### config.mk
export PLATFORM = ihp-sg13g2
export DESIGN_NAME = mips32_5stage_core
export DESIGN_NICKNAME = d
export VERILOG_FILES = /design/src/rtl/mips32_5stage_core.sv
export SDC_FILE = /design/constraint.sdc
export NUM_CORES = 2
export LEC_CHECK = 0
export BUFFER_PORTS_ARGS = -buffer_cell sg13g2_buf_2
export CORE_MARGIN = 20
export CORE_UTILIZATION = 26
export DETAILED_ROUTE_END_ITERATION = 12
export GPL_TIMING_DRIVEN = 0
export HOLD_SLACK_MARGIN = 0.12
export SLEW_MARGIN = 10
export SYNTH_ARGS = -nofsm -noshare
export SYNTH_HDL_FRONTEND = slang
export SYNTH_SLANG_ARGS = --single-unit
### constraint.sdc
create_clock -name clk -period 5.98 [get_ports clk]
set_clock_uncertainty 0.15 [all_clocks]
set_input_delay 1.196 -clock clk [delete_from_list [all_inputs] [get_ports clk]]
set_output_delay 1.196 -clock clk [all_outputs]
set_load 0.005 [all_outputs]
### src/rtl/mips32_5stage_core.sv
`default_nettype none
// =============================================================================
// Module   : mips32_5stage_core
// Brief    : MIPS-subset 5-stage pipeline (IF/ID/EX/MEM/WB) with forwarding,
//            load-use stall, beq resolved in EX and j resolved in ID.
//            Define IMM_ALU_EN to add addi/slti/andi/ori.
// Revision : 1.0 - initial release
// =============================================================================
module mips32_5stage_core #(
  parameter int DMEM_DEPTH = 32,
  parameter int PC_W       = 32
) (
  input  logic        clk,
  input  logic        rst_n,
  input  logic [31:0] instruction_i,
  output logic [31:0] inst_mem_rd_addr_to_instmem
);

  localparam int         c_DMEM_AW = $clog2(DMEM_DEPTH);
  localparam logic [2:0] c_ALU_ADD = 3'd0;
  localparam logic [2:0] c_ALU_SUB = 3'd1;
  localparam logic [2:0] c_ALU_AND = 3'd2;
  localparam logic [2:0] c_ALU_OR  = 3'd3;
  localparam logic [2:0] c_ALU_SLT = 3'd4;

  typedef struct packed {
    logic            reg_wr;
    logic            mem_rd;
    logic            mem_wr;
    logic            branch;
    logic            use_imm;
    logic [2:0]      alu_op;
    logic [4:0]      rs;
    logic [4:0]      rt;
    logic [4:0]      dst;
    logic [31:0]     rs_val;
    logic [31:0]     rt_val;
    logic [31:0]     imm;
    logic [PC_W-1:0] pc1;
  } idex_t;

  typedef struct packed {
    logic        reg_wr;
    logic        mem_rd;
    logic        mem_wr;
    logic [4:0]  dst;
    logic [31:0] alu_res;
    logic [31:0] store_val;
  } exmem_t;

  typedef struct packed {
    logic        reg_wr;
    logic [4:0]  dst;
    logic [31:0] wb_val;
  } memwb_t;

  logic [PC_W-1:0] r_pc;
  logic [31:0]     r_ifid_instr;
  logic [PC_W-1:0] r_ifid_pc1;
  idex_t           r_idex;
  exmem_t          r_exmem;
  memwb_t          r_memwb;
  logic [31:0]     r_regs [32];
  logic [31:0]     r_dmem [DMEM_DEPTH];

  logic [5:0]      w_op;
  logic [5:0]      w_funct;
  logic [4:0]      w_rs;
  logic [4:0]      w_rt;
  logic [4:0]      w_rd;
  logic [15:0]     w_imm;
  logic [31:0]     w_rs_val;
  logic [31:0]     w_rt_val;
  idex_t           w_dec;
  logic            w_use_rs;
  logic            w_use_rt;
  logic            w_jump;
  logic            w_wr;
  logic            w_stall;
  logic            w_take;
  logic            w_jump_go;
  logic [PC_W-1:0] w_jpc;
  logic [31:0]     w_jpc32;
  logic [PC_W-1:0] w_jtarget;
  logic [PC_W-1:0] w_btarget;
  logic [31:0]     w_fwd_a;
  logic [31:0]     w_fwd_b;
  logic [31:0]     w_alu_b;
  logic [31:0]     w_alu_res;
  logic [31:0]     w_mem_rdata;

  assign inst_mem_rd_addr_to_instmem = 32'(r_pc);

  // ---------------- ID: field split, regfile read with WB write-through
  assign w_op    = r_ifid_instr[31:26];
  assign w_rs    = r_ifid_instr[25:21];
  assign w_rt    = r_ifid_instr[20:16];
  assign w_rd    = r_ifid_instr[15:11];
  assign w_funct = r_ifid_instr[5:0];
  assign w_imm   = r_ifid_instr[15:0];

  assign w_rs_val = (r_memwb.reg_wr && r_memwb.dst == w_rs) ? r_memwb.wb_val : r_regs[w_rs];
  assign w_rt_val = (r_memwb.reg_wr && r_memwb.dst == w_rt) ? r_memwb.wb_val : r_regs[w_rt];

  always_comb begin
    w_dec          = '0;
    w_use_rs       = 1'b0;
    w_use_rt       = 1'b0;
    w_jump         = 1'b0;
    w_wr           = 1'b0;
    w_dec.rs       = w_rs;
    w_dec.rt       = w_rt;
    w_dec.dst      = w_rt;
    w_dec.rs_val   = w_rs_val;
    w_dec.rt_val   = w_rt_val;
    w_dec.imm      = {{16{w_imm[15]}}, w_imm};
    w_dec.pc1      = r_ifid_pc1;
    w_dec.alu_op   = c_ALU_ADD;
    case (w_op)
      6'd0: begin
        w_use_rs  = 1'b1;
        w_use_rt  = 1'b1;
        w_wr      = 1'b1;
        w_dec.dst = w_rd;
        case (w_funct)
          6'h20:   w_dec.alu_op = c_ALU_ADD;
          6'h22:   w_dec.alu_op = c_ALU_SUB;
          6'h24:   w_dec.alu_op = c_ALU_AND;
          6'h25:   w_dec.alu_op = c_ALU_OR;
          6'h2A:   w_dec.alu_op = c_ALU_SLT;
          default: begin
            w_use_rs = 1'b0;
            w_use_rt = 1'b0;
            w_wr     = 1'b0;
          end
        endcase
      end
      6'd35: begin
        w_use_rs      = 1'b1;
        w_wr          = 1'b1;
        w_dec.mem_rd  = 1'b1;
        w_dec.use_imm = 1'b1;
      end
      6'd43: begin
        w_use_rs      = 1'b1;
        w_use_rt      = 1'b1;
        w_dec.mem_wr  = 1'b1;
        w_dec.use_imm = 1'b1;
      end
      6'd4: begin
        w_use_rs     = 1'b1;
        w_use_rt     = 1'b1;
        w_dec.branch = 1'b1;
      end
      6'd2: w_jump = 1'b1;
`ifdef IMM_ALU_EN
      6'd8, 6'd10, 6'd12, 6'd13: begin
        w_use_rs      = 1'b1;
        w_wr          = 1'b1;
        w_dec.use_imm = 1'b1;
        case (w_op)
          6'd10: w_dec.alu_op = c_ALU_SLT;
          6'd12: begin
            w_dec.alu_op = c_ALU_AND;
            w_dec.imm    = {16'd0, w_imm};
          end
          6'd13: begin
            w_dec.alu_op = c_ALU_OR;
            w_dec.imm    = {16'd0, w_imm};
          end
          default: w_dec.alu_op = c_ALU_ADD;
        endcase
      end
`endif
      default: ;
    endcase
    // Writes to r0 are dropped here so forwarding never matches r0
    w_dec.reg_wr = w_wr && (w_dec.dst != 5'd0);
  end

  assign w_stall = r_idex.mem_rd && r_idex.reg_wr &&
                   ((w_use_rs && w_rs == r_idex.dst) || (w_use_rt && w_rt == r_idex.dst));

  // Jump keeps the upper PC bits of the jump instruction itself
  assign w_jpc     = r_ifid_pc1 - PC_W'(1);
  assign w_jpc32   = 32'(w_jpc);
  assign w_jtarget = PC_W'((w_jpc32 & 32'hFC00_0000) | {6'd0, r_ifid_instr[25:0]});

  // ---------------- EX: forwarding (EX/MEM wins), ALU, branch resolve
  always_comb begin
    if (r_exmem.reg_wr && r_exmem.dst == r_idex.rs)      w_fwd_a = r_exmem.alu_res;
    else if (r_memwb.reg_wr && r_memwb.dst == r_idex.rs) w_fwd_a = r_memwb.wb_val;
    else                                                 w_fwd_a = r_idex.rs_val;
    if (r_exmem.reg_wr && r_exmem.dst == r_idex.rt)      w_fwd_b = r_exmem.alu_res;
    else if (r_memwb.reg_wr && r_memwb.dst == r_idex.rt) w_fwd_b = r_memwb.wb_val;
    else                                                 w_fwd_b = r_idex.rt_val;
    w_alu_b = r_idex.use_imm ? r_idex.imm : w_fwd_b;
    case (r_idex.alu_op)
      c_ALU_SUB: w_alu_res = w_fwd_a - w_alu_b;
      c_ALU_AND: w_alu_res = w_fwd_a & w_alu_b;
      c_ALU_OR:  w_alu_res = w_fwd_a | w_alu_b;
      c_ALU_SLT: w_alu_res = ($signed(w_fwd_a) < $signed(w_alu_b)) ? 32'd1 : 32'd0;
      default:   w_alu_res = w_fwd_a + w_alu_b;
    endcase
  end

  assign w_take    = r_idex.branch && (w_fwd_a == w_fwd_b);
  assign w_btarget = r_idex.pc1 + PC_W'(r_idex.imm);
  assign w_jump_go = w_jump && !w_take;

  assign w_mem_rdata = r_dmem[r_exmem.alu_res[c_DMEM_AW-1:0]];

  // ---------------- pipeline registers
  always_ff @(posedge clk) begin
    if (rst_n) begin
      r_pc         <= '0;
      r_ifid_instr <= '0;
      r_ifid_pc1   <= '0;
      r_idex       <= '0;
      r_exmem      <= '0;
      r_memwb      <= '0;
    end else begin
      if (w_take)         r_pc <= w_btarget;
      else if (w_stall)   r_pc <= r_pc;
      else if (w_jump_go) r_pc <= w_jtarget;
      else                r_pc <= r_pc + PC_W'(1);

      if (w_take || w_jump_go) begin
        r_ifid_instr <= '0;
        r_ifid_pc1   <= '0;
      end else if (!w_stall) begin
        r_ifid_instr <= instruction_i;
        r_ifid_pc1   <= r_pc + PC_W'(1);
      end

      r_idex <= (w_take || w_stall) ? idex_t'('0) : w_dec;

      r_exmem.reg_wr    <= r_idex.reg_wr;
      r_exmem.mem_rd    <= r_idex.mem_rd;
      r_exmem.mem_wr    <= r_idex.mem_wr;
      r_exmem.dst       <= r_idex.dst;
      r_exmem.alu_res   <= w_alu_res;
      r_exmem.store_val <= w_fwd_b;

      r_memwb.reg_wr <= r_exmem.reg_wr;
      r_memwb.dst    <= r_exmem.dst;
      r_memwb.wb_val <= r_exmem.mem_rd ? w_mem_rdata : r_exmem.alu_res;
    end
  end

  always_ff @(posedge clk) begin
    if (rst_n) begin
      for (int i = 0; i < 32; i++) r_regs[i] <= '0;
    end else if (r_memwb.reg_wr) begin
      r_regs[r_memwb.dst] <= r_memwb.wb_val;
    end
  end

  // Data memory has no reset; contents survive rst_n
  always_ff @(posedge clk) begin
    if (!rst_n && r_exmem.mem_wr) begin
      r_dmem[r_exmem.alu_res[c_DMEM_AW-1:0]] <= r_exmem.store_val;
    end
  end

endmodule
`default_nettype wire

==> results.json <==
{
  "status": "finished, violations left",
  "synth-seq-cells": 2389,
  "drt_pass1_iterations": 5,
  "die_area_mm2": 0.979,
  "path_class": "reg2reg",
  "first_iter_violations": 9667,
  "hp-start": "r_idex[150]",
  "ios": 66,
  "antenna_found_initial": 16,
  "ys.flop_type": "dfrbpq_1",
  "grt_pass1_wl_mm": 974,
  "metal4_length_mm": 69.2,
  "initial_core_util": 0.261,
  "drc_errors": 0,
  "crit_required_ns": 6.15,
  "setup_viol": 0,
  "cp-startpoint": "r_exmem[35]",
  "clock_path_buffers": 4,
  "synth_cells": 11600,
  "cts_max_level": 6,
  "setup_tns_ns": 0,
  "grt_overflow": 0,
  "vias": 105000,
  "place.gp.congestion": 0.525,
  "grt_pass1_vias": 100000,
  "clockRootBuffer": "buf_16",
  "startpoint_type": "register",
  "r2r-start": "r_exmem[35]",
  "wl_metal3_mm": 328,
  "worstPathArrival_ns": 5.80,
  "clkTransAtPathRegs_ns": 0.03,
  "ant_nets": 0,
  "p_int_uw": 32200,
  "fin_nets": 15500,
  "p_sw_frac": 0.161,
  "slew_headroom": 0.616,
  "finalHoldViolations": 0,
  "violations": "fanout limit",
  "tightest_slew_ns": 0.962,
  "total_power_uw": 38400,
  "worstPathMaxFanout": 8,
  "chipHeight_um": 989,
  "grt_use_total": 0.0913,
  "postLayoutCoreUtil": 0.310,
  "layout-drive-gt1-share": 0.0400,
  "area_delta_synth_final_pct": 18.5,
  "crit_path_end_kind": "register",
  "dp_hpwl_mm": 599,
  "power.share.clock": 0.386,
  "cts_inserted_buffers": 372,
  "grt_start_max_net_pins": 11,
  "cts_tree": "done",
  "slew_violations": 0,
  "yosysWarnings": 1,
  "coreArea_mm2": 0.897,
  "max_cap_viol_count": 0,
  "drv_fanout": 2,
  "wl_per_cell_um": 47.0,
  "row_count": 250,
  "portBuffers": 64,
  "avgSynthCellArea_um2": 20.2,
  "leakage_uw": 40.1,
  "die_w_um": 989,
  "fill_cells": 57500,
  "rr_worst_depth": 14,
  "syn-cell-area_mm2": 0.234,
  "post-route-period-util": 0.940,
  "routed_wl_mm": 728,
  "fmax_mhz": 178,
  "clock_sinks": 2389,
  "pwr-share-seq": 0.566,
  "seq_area_frac_synth": 0.499,
  "p_switching_uw": 6170,
  "vdd_drop_max_mv": 6.13,
  "synth_cell_types": 37,
  "rsz0062_at_grt": "no",
  "hold_class": "reg2reg",
  "taps": 0,
  "fin_crit_ns": 5.62,
  "p_comb_frac": 0.048,
  "power_density_mw_per_mm2": 138,
  "wl_metal2_mm": 327,
  "clock_latency_ns": 0.48,
  "whs_path_depth": 1,
  "viasPerCell": 6.75
}
==> worst max-delay path, stage by stage, from the launching register on <==
cell and delay [ns]:
dfrbpq_1 0.16, buf_1 0.13, buf_1 0.21, inv_1 0.17, buf_1 0.21, buf_1 0.46, buf_1 0.34, buf_1 0.46
buf_1 0.32, buf_1 0.53, buf_1 0.40, buf_1 0.58, mux2_1 0.33, a221oi_1 0.77, nor3_1 0.18
==> cell usage after synthesis (124+ instances only) <==
| cell type | count | area, um2 |
|---|---|---|
| nand3_1 | 132 | 1200 |
| nand2_1 | 1399 | 10200 |
| nor2_1 | 456 | 3310 |
| dfrbpq_1 | 2389 | 117000 |
| nand2b_1 | 1109 | 10100 |
| a22oi_1 | 124 | 1350 |
| xnor2_1 | 144 | 2090 |
| buf_1 | 1302 | 9450 |
| and2_1 | 128 | 1160 |
| mux4_1 | 913 | 34800 |
| o21ai_1 | 1364 | 12400 |
| a21oi_1 | 223 | 2020 |
| mux2_1 | 1129 | 20500 |
==> metrics by stage <==
stage          hold WS, ns  std cells  instance area (um2)  setup slack [ns]
2_1_floorplan       0.0964      14000               252000              2.60
3_3_place_gp         0.105      14100               252000              1.12
3_5_place_dp         0.106      15100               260000            0.0973
4_1_cts              0.134      15500               278000            0.0762
5_1_grt              0.143      15500               278000            0.0231
6_report             0.136      15500               278000             0.357
==> cell type report <==
cell class / instances / area [um2] / area share
inverter: 114 / 621 / 0.00223
tie: 2389 / 17300 / 0.0624
multi-input combinational: 7652 / 105000 / 0.380
timing repair buffer: 1100 / 8110 / 0.0292
sequential: 2389 / 117000 / 0.421
antenna: 6 / 32.7 / 0.000118
buffer: 1451 / 11300 / 0.0407
clock buffer: 394 / 17900 / 0.0643
==> cells by family (layout without fill, tap and decap cells) <==
family / Yosys count / count (layout) / synth area share
mux: 2042 / 2042 / 0.236
xor+xnor: 214 / 214 / 0.0133
flops: 2389 / 2389 / 0.499
compound gates: 1876 / 1876 / 0.0768
other cells: 1 / 2395 / 0.0000310
simple gates: 3520 / 3520 / 0.124
buf+inv: 1565 / 3059 / 0.0509
==> state kept, by name, summed over array words and instances, names as in the netlist <==
register / flops
r_idex: 135
r_ifid_pc1: 32
r_memwb: 38
r_dmem: 1024
inst_mem_rd_addr_to_instmem: 32
r_regs: 1024
r_ifid_instr: 32
r_exmem: 72
==> power by group through the flow <==
stage               clock network, uW  registers [uW]  logic, uW
floorplan                           0           21900       1280
global route                    15300           21700       1920
finish                          14800           21700       1840
CTS                             14700           21700       1780
detailed placement                  0           21900       1780
global placement                    0           21900       1680
==> worst paths after layout <==
check,slack (ns),endpoint
max reg2reg,0.36,r_memwb[16]
min reg2reg,0.14,r_exmem[71]
max,0.36,r_memwb[16]
min,0.14,r_exmem[71]
==> placed cells by master, fill, tap and decap left out, types with 38 or more instances in the layout <==
cell type     n
a21o_1       71
and2_1      128
a22oi_1     124
a21oi_1     223
nand2_1    1399
dfrbpq_1   2389
buf_16      393
mux4_1      913
buf_4        38
nor3_1       75
mux2_1     1129
xnor2_1     144
buf_2       158
tiehi      2389
nor2b_1      63
nor2_1      456
nand2b_1   1109
xor2_1       70
o21ai_1    1364
nor4_1       39
nand3_1     132
inv_1       114
a221oi_1     93
buf_1      2334
==> repair_timing <==
item                       in CTS  in global routing
setup endpoints to repair       0                 28
setup buffers                   0                  0
hold buffers                    1                  0
hold endpoints to repair        1                  0
resized for setup               0                  3
==> layer usage <==
layer | track usage | share of wire | vias to the layer above
Metal5 | 0.000988 | 0.0053 | -
Metal3 | 0.151 | 0.45 | 5545
Metal1 | - | - | 49000
Metal4 | 0.0141 | 0.095 | 200
Metal2 | 0.205 | 0.45 | 49900
Power figures use the tool's default switching activity.
